===== config.mk =====
export PLATFORM = ihp-sg13g2
export DESIGN_NAME = miss_msg_det_mch_flat
export DESIGN_NICKNAME = d
export VERILOG_FILES = /design/src/rtl/miss_msg_det_mch_pkg.sv /design/src/rtl/miss_msg_det_mch_if.sv /design/src/rtl/miss_msg_det_mch_fifo.sv /design/src/rtl/miss_msg_det_mch.sv /design/src/flat_wrapper.sv
export SDC_FILE = /design/constraint.sdc
export NUM_CORES = 2
export LEC_CHECK = 0
export BUFFER_PORTS_ARGS = -buffer_cell sg13g2_buf_2
export CAP_MARGIN = 20
export CORE_MARGIN = 24
export CORE_UTILIZATION = 41
export DETAILED_ROUTE_END_ITERATION = 6
export GPL_ROUTABILITY_DRIVEN = 0
export SYNTH_ARGS = -nofsm -noshare
export SYNTH_HDL_FRONTEND = slang
export SYNTH_SLANG_ARGS = --single-unit

===== constraint.sdc =====
create_clock -name clk -period 4.18 [get_ports clk]
set_input_delay 0.418 -clock clk [delete_from_list [all_inputs] [get_ports clk]]
set_output_delay 0.418 -clock clk [all_outputs]
set_load 0.005 [all_outputs]

===== src/rtl/miss_msg_det_mch_pkg.sv =====
// miss_pkg: shared types for the multi-channel MoldUDP64 miss detector.
//   ch_state_e   : per-channel sync state
//   MISS_SEQ/SID : miss entry type codes
//   miss_entry_t : one retransmission-request FIFO entry
// The entry field widths below must match the top-level CH_W/SID_W/SEQ_NUM_W.
package miss_pkg;
  localparam int MISS_CH_W  = 1;
  localparam int MISS_SID_W = 80;
  localparam int MISS_SEQ_W = 64;

  typedef enum logic [1:0] {UNSYNC, SYNC, ENDED} ch_state_e;

  localparam logic MISS_SEQ = 1'b0;  // sequence gap inside one session
  localparam logic MISS_SID = 1'b1;  // one or more sessions skipped

  typedef struct packed {
    logic                  mtype;
    logic [MISS_CH_W-1:0]  ch;
    logic [MISS_SID_W-1:0] sid;
    logic [MISS_SEQ_W-1:0] seq_start;
    logic [MISS_SEQ_W-1:0] cnt;
  } miss_entry_t;
endpackage


===== src/rtl/miss_msg_det_mch_if.sv =====
// Packet-header input bus plus miss-request output handshake.
//   master : header source / miss consumer (drives v_i..eos_i, miss_ready_i)
//   slave  : the detector
interface miss_msg_det_mch_if #(
  parameter int CH_W      = 1,
  parameter int SID_W     = 80,
  parameter int SEQ_NUM_W = 64,
  parameter int ML_W      = 16
);
  logic                 v_i;
  logic [CH_W-1:0]      ch_i;
  logic [SID_W-1:0]     sid_i;
  logic [SEQ_NUM_W-1:0] seq_num_i;
  logic [ML_W-1:0]      msg_cnt_i;
  logic                 eos_i;
  logic                 miss_v_o;
  logic                 miss_ready_i;
  logic                 miss_type_o;
  logic [CH_W-1:0]      miss_ch_o;
  logic [SID_W-1:0]     miss_sid_o;
  logic [SEQ_NUM_W-1:0] miss_seq_start_o;
  logic [SEQ_NUM_W-1:0] miss_cnt_o;

  modport master (
    output v_i, ch_i, sid_i, seq_num_i, msg_cnt_i, eos_i, miss_ready_i,
    input  miss_v_o, miss_type_o, miss_ch_o, miss_sid_o, miss_seq_start_o, miss_cnt_o
  );
  modport slave (
    input  v_i, ch_i, sid_i, seq_num_i, msg_cnt_i, eos_i, miss_ready_i,
    output miss_v_o, miss_type_o, miss_ch_o, miss_sid_o, miss_seq_start_o, miss_cnt_o
  );
endinterface


===== src/rtl/miss_msg_det_mch_fifo.sv =====
// miss_req_fifo: synchronous FIFO of miss entries.
//   push_i/din_i : write (dropped when full and not popping same cycle)
//   pop_i        : pop head (ignored when empty)
//   valid_o/dout_o : head; dout_o is zero while empty
//   ovf_o        : sticky, set when a push was dropped; cleared by reset only
module miss_req_fifo
  import miss_pkg::*;
#(
  parameter int DEPTH = 4
) (
  input  logic        clk,
  input  logic        reset,
  input  logic        push_i,
  input  miss_entry_t din_i,
  input  logic        pop_i,
  output logic        valid_o,
  output miss_entry_t dout_o,
  output logic        ovf_o
);
  localparam int AW = $clog2(DEPTH);

  miss_entry_t   mem_q [DEPTH];
  logic [AW-1:0] wr_q, wr_d, rd_q, rd_d;
  logic [AW:0]   cnt_q, cnt_d;
  logic          ovf_q, ovf_d;
  logic          full, empty, push_ok, pop_ok;

  always_comb begin
    full    = cnt_q == (AW+1)'(DEPTH);
    empty   = cnt_q == '0;
    pop_ok  = pop_i && !empty;
    // a pop frees the slot in the same cycle, so full+push+pop loses nothing
    push_ok = push_i && (!full || pop_ok);
    wr_d    = wr_q + AW'(push_ok);
    rd_d    = rd_q + AW'(pop_ok);
    cnt_d   = cnt_q + (AW+1)'(push_ok) - (AW+1)'(pop_ok);
    ovf_d   = ovf_q || (push_i && !push_ok);
  end

  always_ff @(posedge clk) begin
    if (reset) begin
      wr_q  <= '0;
      rd_q  <= '0;
      cnt_q <= '0;
      ovf_q <= 1'b0;
    end else begin
      wr_q  <= wr_d;
      rd_q  <= rd_d;
      cnt_q <= cnt_d;
      ovf_q <= ovf_d;
    end
  end

  always_ff @(posedge clk) begin
    if (push_ok) mem_q[wr_q] <= din_i;
  end

  assign valid_o = !empty;
  assign dout_o  = empty ? '0 : mem_q[rd_q];
  assign ovf_o   = ovf_q;
endmodule


===== src/rtl/miss_msg_det_mch.sv =====
// miss_msg_det_mch: per-channel MoldUDP64 gap/duplicate detector.
//   clk, reset : clock, synchronous active-high reset
//   bus        : header input (v_i, ch_i, sid_i, seq_num_i, msg_cnt_i, eos_i)
//                and miss FIFO head (miss_v_o/miss_ready_i + entry fields)
//   dup_v_o/dup_ch_o : 1-cycle duplicate/late packet pulse and its channel
//   sid_err_o  : 1-cycle pulse on backward or oversized session jump
//   miss_ovf_o : sticky, a miss entry was dropped on a full FIFO
module miss_msg_det_mch
  import miss_pkg::*;
#(
  parameter int          CH_N        = 2,
  parameter int          CH_W        = (CH_N > 1) ? $clog2(CH_N) : 1,
  parameter int          SEQ_NUM_W   = MISS_SEQ_W,
  parameter int          SID_W       = MISS_SID_W,
  parameter int          ML_W        = 16,
  parameter int unsigned SID_GAP_MAX = 1 << 16,
  parameter int          FIFO_D      = 4
) (
  input  logic            clk,
  input  logic            reset,
  miss_msg_det_mch_if.slave bus,
  output logic            dup_v_o,
  output logic [CH_W-1:0] dup_ch_o,
  output logic            sid_err_o,
  output logic            miss_ovf_o
);
  ch_state_e            state_q [CH_N], state_d [CH_N];
  logic [SEQ_NUM_W-1:0] seq_q [CH_N], seq_d [CH_N];
  logic [SID_W-1:0]     sid_q [CH_N], sid_d [CH_N];
  logic                 dup_v_q, dup_v_d, sid_err_q, sid_err_d;
  logic [CH_W-1:0]      dup_ch_q, dup_ch_d;

  ch_state_e            cur_st, nxt_st;
  logic [SEQ_NUM_W-1:0] cur_seq, nxt_seq, e_eff, s, sn, seq_rule;
  logic [SID_W-1:0]     cur_sid, nxt_sid;
  logic [SID_W:0]       d;
  logic                 ch_ok, hit, gap, lag, too_far, push;
  logic [SEQ_NUM_W-1:0] sid_cnt;
  miss_entry_t          push_e, head;

  // select the addressed channel's state
  always_comb begin
    cur_st  = UNSYNC;
    cur_seq = '0;
    cur_sid = '0;
    for (int i = 0; i < CH_N; i++) begin
      if (bus.ch_i == CH_W'(i)) begin
        cur_st  = state_q[i];
        cur_seq = seq_q[i];
        cur_sid = sid_q[i];
      end
    end
  end

  always_comb begin
    ch_ok    = {1'b0, bus.ch_i} < (CH_W+1)'(CH_N);
    hit      = bus.v_i && ch_ok;
    s        = bus.seq_num_i;
    sn       = s + SEQ_NUM_W'(bus.msg_cnt_i);
    // a session opened from ENDED starts counting at 0
    e_eff    = (cur_st == SYNC) ? cur_seq : '0;
    gap      = s > e_eff;
    lag      = s < e_eff;
    seq_rule = (lag && sn <= e_eff) ? e_eff : sn;
    // one extra bit: MSB set means the session went backward
    d        = {1'b0, bus.sid_i} - {1'b0, cur_sid};
    too_far  = d[SID_W] || d > (SID_W+1)'(SID_GAP_MAX);
    sid_cnt  = (|d[SID_W:SEQ_NUM_W]) ? '1 : d[SEQ_NUM_W-1:0];

    nxt_st    = cur_st;
    nxt_seq   = cur_seq;
    nxt_sid   = cur_sid;
    push      = 1'b0;
    push_e    = '0;
    push_e.ch = MISS_CH_W'(bus.ch_i);
    dup_v_d   = 1'b0;
    dup_ch_d  = '0;
    sid_err_d = 1'b0;

    if (hit) begin
      if (cur_st == UNSYNC) begin
        nxt_sid = bus.sid_i;
        nxt_seq = sn;
        nxt_st  = bus.eos_i ? ENDED : SYNC;
      end else if (bus.sid_i == cur_sid) begin
        if (cur_st == ENDED) begin
          dup_v_d = 1'b1;  // stale retransmit of a closed session
        end else begin
          push             = gap;
          push_e.mtype     = MISS_SEQ;
          push_e.sid       = cur_sid;
          push_e.seq_start = e_eff;
          push_e.cnt       = s - e_eff;
          dup_v_d          = lag;
          nxt_seq          = seq_rule;
          if (bus.eos_i) nxt_st = ENDED;
        end
      end else if (too_far) begin
        sid_err_d = 1'b1;
        nxt_st    = UNSYNC;
      end else if (cur_st == ENDED && d == (SID_W+1)'(1)) begin
        // clean rollover to the next session; seq rules run against 0
        push             = gap;
        push_e.mtype     = MISS_SEQ;
        push_e.sid       = bus.sid_i;
        push_e.seq_start = '0;
        push_e.cnt       = s;
        nxt_sid          = bus.sid_i;
        nxt_seq          = seq_rule;
        nxt_st           = bus.eos_i ? ENDED : SYNC;
      end else begin
        push             = 1'b1;
        push_e.mtype     = MISS_SID;
        push_e.sid       = cur_sid;
        push_e.seq_start = cur_seq;
        push_e.cnt       = sid_cnt;
        nxt_sid          = bus.sid_i;
        nxt_seq          = sn;
        nxt_st           = bus.eos_i ? ENDED : SYNC;
      end
      if (dup_v_d) dup_ch_d = bus.ch_i;
    end

    state_d = state_q;
    seq_d   = seq_q;
    sid_d   = sid_q;
    for (int i = 0; i < CH_N; i++) begin
      if (hit && bus.ch_i == CH_W'(i)) begin
        state_d[i] = nxt_st;
        seq_d[i]   = nxt_seq;
        sid_d[i]   = nxt_sid;
      end
    end
  end

  always_ff @(posedge clk) begin
    if (reset) begin
      state_q   <= '{default: UNSYNC};
      seq_q     <= '{default: '0};
      sid_q     <= '{default: '0};
      dup_v_q   <= 1'b0;
      dup_ch_q  <= '0;
      sid_err_q <= 1'b0;
    end else begin
      state_q   <= state_d;
      seq_q     <= seq_d;
      sid_q     <= sid_d;
      dup_v_q   <= dup_v_d;
      dup_ch_q  <= dup_ch_d;
      sid_err_q <= sid_err_d;
    end
  end

  miss_req_fifo #(.DEPTH(FIFO_D)) u_fifo (
    .clk     (clk),
    .reset   (reset),
    .push_i  (push),
    .din_i   (push_e),
    .pop_i   (bus.miss_ready_i),
    .valid_o (bus.miss_v_o),
    .dout_o  (head),
    .ovf_o   (miss_ovf_o)
  );

  assign bus.miss_type_o      = head.mtype;
  assign bus.miss_ch_o        = CH_W'(head.ch);
  assign bus.miss_sid_o       = SID_W'(head.sid);
  assign bus.miss_seq_start_o = SEQ_NUM_W'(head.seq_start);
  assign bus.miss_cnt_o       = SEQ_NUM_W'(head.cnt);
  assign dup_v_o              = dup_v_q;
  assign dup_ch_o             = dup_ch_q;
  assign sid_err_o            = sid_err_q;
endmodule


===== src/flat_wrapper.sv =====
// flat-port wrapper written by rule: the top's interface ports become plain ports
module miss_msg_det_mch_flat import miss_pkg::*;
#(
  parameter int          CH_N        = 2,
  parameter int          CH_W        = (CH_N > 1) ? $clog2(CH_N) : 1,
  parameter int          SEQ_NUM_W   = MISS_SEQ_W,
  parameter int          SID_W       = MISS_SID_W,
  parameter int          ML_W        = 16,
  parameter int unsigned SID_GAP_MAX = 1 << 16,
  parameter int          FIFO_D      = 4
)
  (clk, reset, dup_v_o, dup_ch_o, sid_err_o, miss_ovf_o, bus_v_i, bus_ch_i, bus_sid_i, bus_seq_num_i, bus_msg_cnt_i, bus_eos_i, bus_miss_ready_i, bus_miss_v_o, bus_miss_type_o, bus_miss_ch_o, bus_miss_sid_o, bus_miss_seq_start_o, bus_miss_cnt_o);
  miss_msg_det_mch_if #(.CH_W(CH_W), .SID_W(SID_W), .SEQ_NUM_W(SEQ_NUM_W), .ML_W(ML_W)) bus_i ();
  input  logic clk;
  input  logic reset;
  output logic dup_v_o;
  output logic [CH_W-1:0] dup_ch_o;
  output logic sid_err_o;
  output logic miss_ovf_o;
  input wire logic [$bits(bus_i.v_i)-1:0] bus_v_i;
  input wire logic [$bits(bus_i.ch_i)-1:0] bus_ch_i;
  input wire logic [$bits(bus_i.sid_i)-1:0] bus_sid_i;
  input wire logic [$bits(bus_i.seq_num_i)-1:0] bus_seq_num_i;
  input wire logic [$bits(bus_i.msg_cnt_i)-1:0] bus_msg_cnt_i;
  input wire logic [$bits(bus_i.eos_i)-1:0] bus_eos_i;
  input wire logic [$bits(bus_i.miss_ready_i)-1:0] bus_miss_ready_i;
  output wire logic [$bits(bus_i.miss_v_o)-1:0] bus_miss_v_o;
  output wire logic [$bits(bus_i.miss_type_o)-1:0] bus_miss_type_o;
  output wire logic [$bits(bus_i.miss_ch_o)-1:0] bus_miss_ch_o;
  output wire logic [$bits(bus_i.miss_sid_o)-1:0] bus_miss_sid_o;
  output wire logic [$bits(bus_i.miss_seq_start_o)-1:0] bus_miss_seq_start_o;
  output wire logic [$bits(bus_i.miss_cnt_o)-1:0] bus_miss_cnt_o;
  assign bus_i.v_i = bus_v_i;
  assign bus_i.ch_i = bus_ch_i;
  assign bus_i.sid_i = bus_sid_i;
  assign bus_i.seq_num_i = bus_seq_num_i;
  assign bus_i.msg_cnt_i = bus_msg_cnt_i;
  assign bus_i.eos_i = bus_eos_i;
  assign bus_i.miss_ready_i = bus_miss_ready_i;
  assign bus_miss_v_o = bus_i.miss_v_o;
  assign bus_miss_type_o = bus_i.miss_type_o;
  assign bus_miss_ch_o = bus_i.miss_ch_o;
  assign bus_miss_sid_o = bus_i.miss_sid_o;
  assign bus_miss_seq_start_o = bus_i.miss_seq_start_o;
  assign bus_miss_cnt_o = bus_i.miss_cnt_o;
  miss_msg_det_mch #(.CH_N(CH_N), .CH_W(CH_W), .SEQ_NUM_W(SEQ_NUM_W), .SID_W(SID_W), .ML_W(ML_W), .SID_GAP_MAX(SID_GAP_MAX), .FIFO_D(FIFO_D)) u_core (.clk(clk), .reset(reset), .bus(bus_i), .dup_v_o(dup_v_o), .dup_ch_o(dup_ch_o), .sid_err_o(sid_err_o), .miss_ovf_o(miss_ovf_o));
endmodule

After elaboration in Yosys (flattened, before gate mapping)
Memories as Yosys holds them, arrays and structs flattened. A register that Yosys moved wholly into a read port is not among the register bits.
Cells that the tools add are included.
{"block": "word_totals", "romBits": 0, "mem_bits_rw": 840, "out_inout_bits": 215, "memories": 1, "wordCells": 101, "latchBits": 0, "ff_bits": 303, "input_bits": 166}
{"name": "u_core.u_fifo.mem_q", "depth": 4, "word_bits": 210, "read_ports": 1, "rd_clocked_by_memory_dff": 1, "write_ports": 1, "line_no": "miss_msg_det_mch_fifo.sv:22", "source": "miss_entry_t mem_q [DEPTH];"}
{"block": "op_classes", "eq_ne": 5, "reduce_logical": 19, "n_shift": 0, "addsub": 7, "n_bitwise": 3, "multipliers": 0, "muxes": 49, "magnitude_cmp": 4, "div_mod_pow": 0}
{"op": "$mux W208", "n": 6}
{"op": "$mux W64", "n": 10}
{"op": "$mux W80", "n": 5}
{"op": "$mux W210", "n": 1}
{"op": "$eq A81 B1 Y1 const B", "n": 1}
{"op": "$gt A81 B17 Y1 const B", "n": 1}
{"op": "$sub A80 B80 Y81", "n": 1}
{"op": "$eq A80 B80 Y1", "n": 1}
{"op": "$add A64 B16 Y64", "n": 1}
{"op": "$gt A64 B64 Y1", "n": 1}
{"op": "$le A64 B64 Y1", "n": 1}
{"op": "$lt A64 B64 Y1", "n": 1}
{"op": "$sub A64 B64 Y64", "n": 1}
{"op": "$mux W1", "n": 18}
{"op": "$mux W2", "n": 9}
{"op": "$reduce_or A17 Y1", "n": 1}
{"op": "$logic_and A1 B1 Y1", "n": 7}
{"op": "$add A2 B1 Y2", "n": 2}
{"op": "$reduce_or A4 Y1", "n": 1}
{"op": "$add A3 B1 Y3", "n": 1}
{"op": "$eq A3 B3 Y1 const B", "n": 1}
{"op": "$logic_not A1 Y1", "n": 3}
{"op": "$logic_not A3 Y1", "n": 1}
{"op": "$logic_or A1 B1 Y1", "n": 3}
{"op": "7 further kinds", "n": 9}

Longest topological paths before layout
{"block": "logic_depth", "word_depth": 13, "depth_mapped": 36, "depth_no_buf": 20}

Cells and area by module
A second synthesis with hierarchy kept.
{"block": "unflattened", "hier_cells": 8306, "area_unflattened_um2": 139503.1}
{"module": "miss_req_fifo", "area_per_inst_um2": 70347.9, "n_inst": 1, "cells_each": 2332, "seq_area_each_um2": 41542.5}
{"module": "miss_msg_det_mch", "area_per_inst_um2": 69155.1, "n_inst": 1, "cells_each": 5974, "seq_area_each_um2": 14451.7}

Worst setup path after synthesis
Ideal clock, no wire load.
{"block": "synth_path", "kind": "input to register", "start": "in bus_ch_i", "end": "mem u_core.u_fifo.mem_q[0][0] (netlist bit)", "path_stages": 34, "slack_ps": 80, "arrival_ps": 3983, "setup_ps": 118, "t_required_ps": 4062, "path_buffers": 15, "cell_sequence": "buf_8 buf_16 buf_16 buf_8 buf_16 buf_16 mux2_2 buf_8 xnor2_1 buf_2 nand2_1 or2_1 a221oi_1 nand4_1 nor4_1 nand4_1 nor4_2 nand4_1 or4_1 or4_1 nor4_2 and2_1 buf_4 and4_1 buf_4 o21ai_1 buf_8 or2_1 buf_4 or3_1 buf_8 buf_16 buf_16 mux2_1"}
{"block": "synth_between", "elab_chain_cells": 12, "word_cells_on_any_way": 32, "classes_between": "add/sub: 2; order compare: 2; eq/ne: 4; mux: 19; reduce/logical: 5"}
{"element": "from (decl)", "line_no": "flat_wrapper.sv:21", "source": "input wire logic [$bits(bus_i.ch_i)-1:0] bus_ch_i;"}
{"element": "branches (longest 12 deep; another with $sub A80 B80 Y81)"}
{"element": "to (decl)", "line_no": "miss_msg_det_mch_fifo.sv:22"}
Parallel ways; which one is timed is not known.

Final worst setup path
{"block": "layout_path", "start": "in bus_ch_i", "end": "mem u_core.u_fifo.mem_q[1][48] (netlist bit)"}
Same word-level chain as after synthesis.

==> results by group <==
Synthesis
  • Prevailing post-synth register cell: dfrbpq_1
  • Top-area cell type share of the netlist area: 40.0%
  • Post-synthesis sequential area ratio: 40.0%
  • Yosys warnings: 1
  • Cell Area, Synth: 140000 um2
  • Most numerous cell in the Yosys netlist: dfrbpq_1
  • Yosys reg bits: 1143
  • Top post-synthesis cells by area: dfrbpq_1, mux2_1, mux4_1
  • Netlist cell types: 41
  • Gate count of the mapped netlist: 8367
  • Synth cell count leaders: dfrbpq_1, mux2_1, nand2_1
  • Post-synthesis average cell area: 16.7 um2
  • Synth area leader: dfrbpq_1

Floorplan
  • Effective utilization at floorplan: 41.4%
  • Die Wd: 632 um
  • Die Ht: 632 um
  • Tap cell count: 0
  • Full die area: 400000 um2
  • Placement Rows: 153
  • # IOs: 381
  • Area of the core: 338000 um2

Timing
  • Pins over their fanout limit: 1
  • Tmin final: 4.25 ns
  • RSZ-0062 raised after global routing: true
  • Max_slew headroom: 81.3%
  • Clock Skew: 0.0239 ns
  • Tcrit/Tclk final: 102%
  • Final worst slack: -0.0748 ns
  • Max Slew Vio Count: 0
  • Final setup vio count: 264
  • F_max: 235 MHz
  • Fin. Hold Viols: 0
  • Worst-margin pin slew: 0.470 ns

GRT
  • First-pass GRT wire length: 523000 um
  • Initial antenna violation count: 16
  • Vias in the first global route: 68400
  • Pin count of the biggest net entering global routing: 17
  • Global route overflow: 0
  • Total Routing Usage GR: 11.2%

Cells and area
  • Nets@finish: 11400
  • Fin util: 51.7%
  • Area Overhead vs Synth: 24.7%
  • Share of post-route cells with drive strength above 1: 12.8%
  • Fillers: 18700

Routing
  • Final WL: 361000 um
  • DR vias: 69500
  • Number of remaining DRC errors: 0
  • Antenna viol nets, final: 0
  • Routed len/inst: 32.0 um
  • DR pass1 iterations: 5
  • Via density: 6.16
  • DRT iter0 DRCs: 4744

Clock tree
  • Number of CTS-inserted buffers: 193
  • Root Buffer: buf_16
  • CTS Sinks: 1143
  • Clock Path Buffers: 4
  • Worst-path clk slew: 0.03 ns
  • H-tree depth: 5
  • Skew-Pair Late Insertion Delay: 0.45 ns
  • CTS tree: done
  • Cts hold-fix bufs: 0

Power
  • Leakage: 11400 nW
  • Maximum vdd drop: 7.98 mV
  • Pwr/cell area: 159 nW/um2

Placement
  • IO buf count: 380
  • Place WS: -0.900 ns
  • Post-detail-place hpwl: 296000 um

Min path
  • Hold Crit Class: input port to flop

Setup path
  • Type of origin of the critical path: input port
  • Critical path fanouts, max: 8
  • Crit end category: flop
  • Kind of critical path: input port to flop
  • Worst path arrival time: 4.57 ns
  • Critical Path RT: 4.50 ns

Job
  • Max Cap Viol: 0

Status
  • Status: finished, violations left
  • Failing checks: fanout limit, setup timing
[routing by layer]
layer | routed length (um) | global-route usage, % | vias to the layer above
Metal3 | 151000 | 17.2 | 2614
Metal2 | 186000 | 27.6 | 32300
Metal1 | - | - | 34500
Metal4 | 22300 | 0.932 | 73
Metal5 | 781 | 0.0210 | -
[critical path, cell delays in order]
cell,delay [ns]
buf_16,0.06
buf_1,0.18
buf_2,0.21
buf_1,0.21
buf_2,0.22
buf_2,0.19
mux2_1,0.20
buf_1,0.16
xnor2_1,0.18
and2_1,0.16
nand3_1,0.12
buf_1,0.10
nor4_1,0.21
nand3_1,0.13
nor3_1,0.17
nand3_1,0.15
buf_4,0.11
buf_4,0.08
nor2_1,0.12
and2_1,0.14
o21ai_1,0.10
or2_1,0.15
buf_1,0.08
nor3_2,0.16
buf_8,0.18
buf_16,0.12
buf_16,0.08
mux2_1,0.16
[cells in the final DEF (no fill, tap or decap), drive strengths merged]
cell type and n:
nand2 942, or3 25, and2 217, a22oi 266, nor2 623, xor2 59
antennanp 1, inv 249, and3 36, nand4 70, nor3 166, o21ai 512
a21o 108, mux2 948, and4 16, a221oi 113, a21oi 559, or2 86
dfrbpq 1143, tiehi 1143, xnor2 283, or4 18, nor4 58, mux4 210
buf 2874, nor2b 272, nand3b 36, nand2b 62, nand3 188
[cells by family after synthesis]
kind of cell	count (synthesis)	share of synthesized area, %
AOI/OAI and AO/OA	1558	11.2
other	1	0.00518
buffers and inverters	1350	10.2
muxes	1158	18.0
xor gates and xnor gates	342	3.55
and+or+nand+nor	2815	17.1
DFF	1143	40.0
[report_power, final]
group / switching (mW) / total, mW / internal, mW
logic: 1.20 / 1.91 / 0.713
registers: 0.0317 / 15.0 / 14.9
clock network: 3.64 / 11.0 / 7.31
total: 4.87 / 27.8 / 22.9
[sequential cells by signal, indices dropped and copies added (netlist names)]
signal and count:
u_core.u_fifo.mem_q 840, u_core.u_fifo.wr_q 2, u_core.u_fifo.ovf_o 1, u_core.seq_q 128, u_core.u_fifo.rd_q 2, u_core.u_fifo.cnt_q 3
u_core.dup_ch_o 1, u_core.sid_q 160, u_core.dup_v_o 1, u_core.sid_err_o 1, u_core.state_q 4
[final timing paths]
| check | cells after the start | slack, ns | start | end |
|---|---|---|---|---|
| worst max-delay path | 28 | -0.07 | bus_ch_i | u_core.u_fifo.mem_q[1][48] |
| worst min-delay path | 3 | 0.19 | bus_sid_i[61] | u_core.sid_q[61] |
| worst max register to register | 32 | 0.01 | u_core.state_q[1] | u_core.u_fifo.mem_q[1][48] |
| worst min register to register | 2 | 0.28 | u_core.seq_q[85] | u_core.seq_q[85] |
[stage by stage]
step / instance area, um2 / power [mW] / setup TNS [ns] / hold WS [ns] / instances
6_report: 174000 / 27.8 / -7.94 / 0.192 / 11300
5_1_grt: 174000 / 28.4 / -94.19 / 0.0766 / 11300
4_1_cts: 170000 / 27.8 / -0.00818 / 0.0701 / 11200
3_5_place_dp: 160000 / 16.9 / -669.61 / 0.273 / 10900
3_3_place_gp: 160000 / 16.9 / -609.53 / 0.270 / 10900
2_1_floorplan: 148000 / 16.3 / 0 / 0.260 / 9509
[final cells by class]
| class | count | area, um2 | area share [%] |
|---|---|---|---|
| Tie cell | 1143 | 8300 | 4.75 |
| Sequential cell | 1143 | 56000 | 32.1 |
| Inverter | 248 | 1360 | 0.777 |
| Timing Repair Buffer | 2664 | 29200 | 16.7 |
| Multi-Input combinational cell | 5873 | 70100 | 40.2 |
| Clock inverter | 1 | 10.9 | 0.00624 |
| Clock buffer | 210 | 9530 | 5.46 |
| Antenna cell | 1 | 5.44 | 0.00312 |
[what timing repair did]
| action | in CTS | in global routing |
|---|---|---|
| pin swaps | 25 | 120 |
| gates resized for setup | 37 | 382 |
| setup endpoints to repair | 915 | 1132 |
| setup buffers | 28 | 131 |
Power figures use the tool's default switching activity.
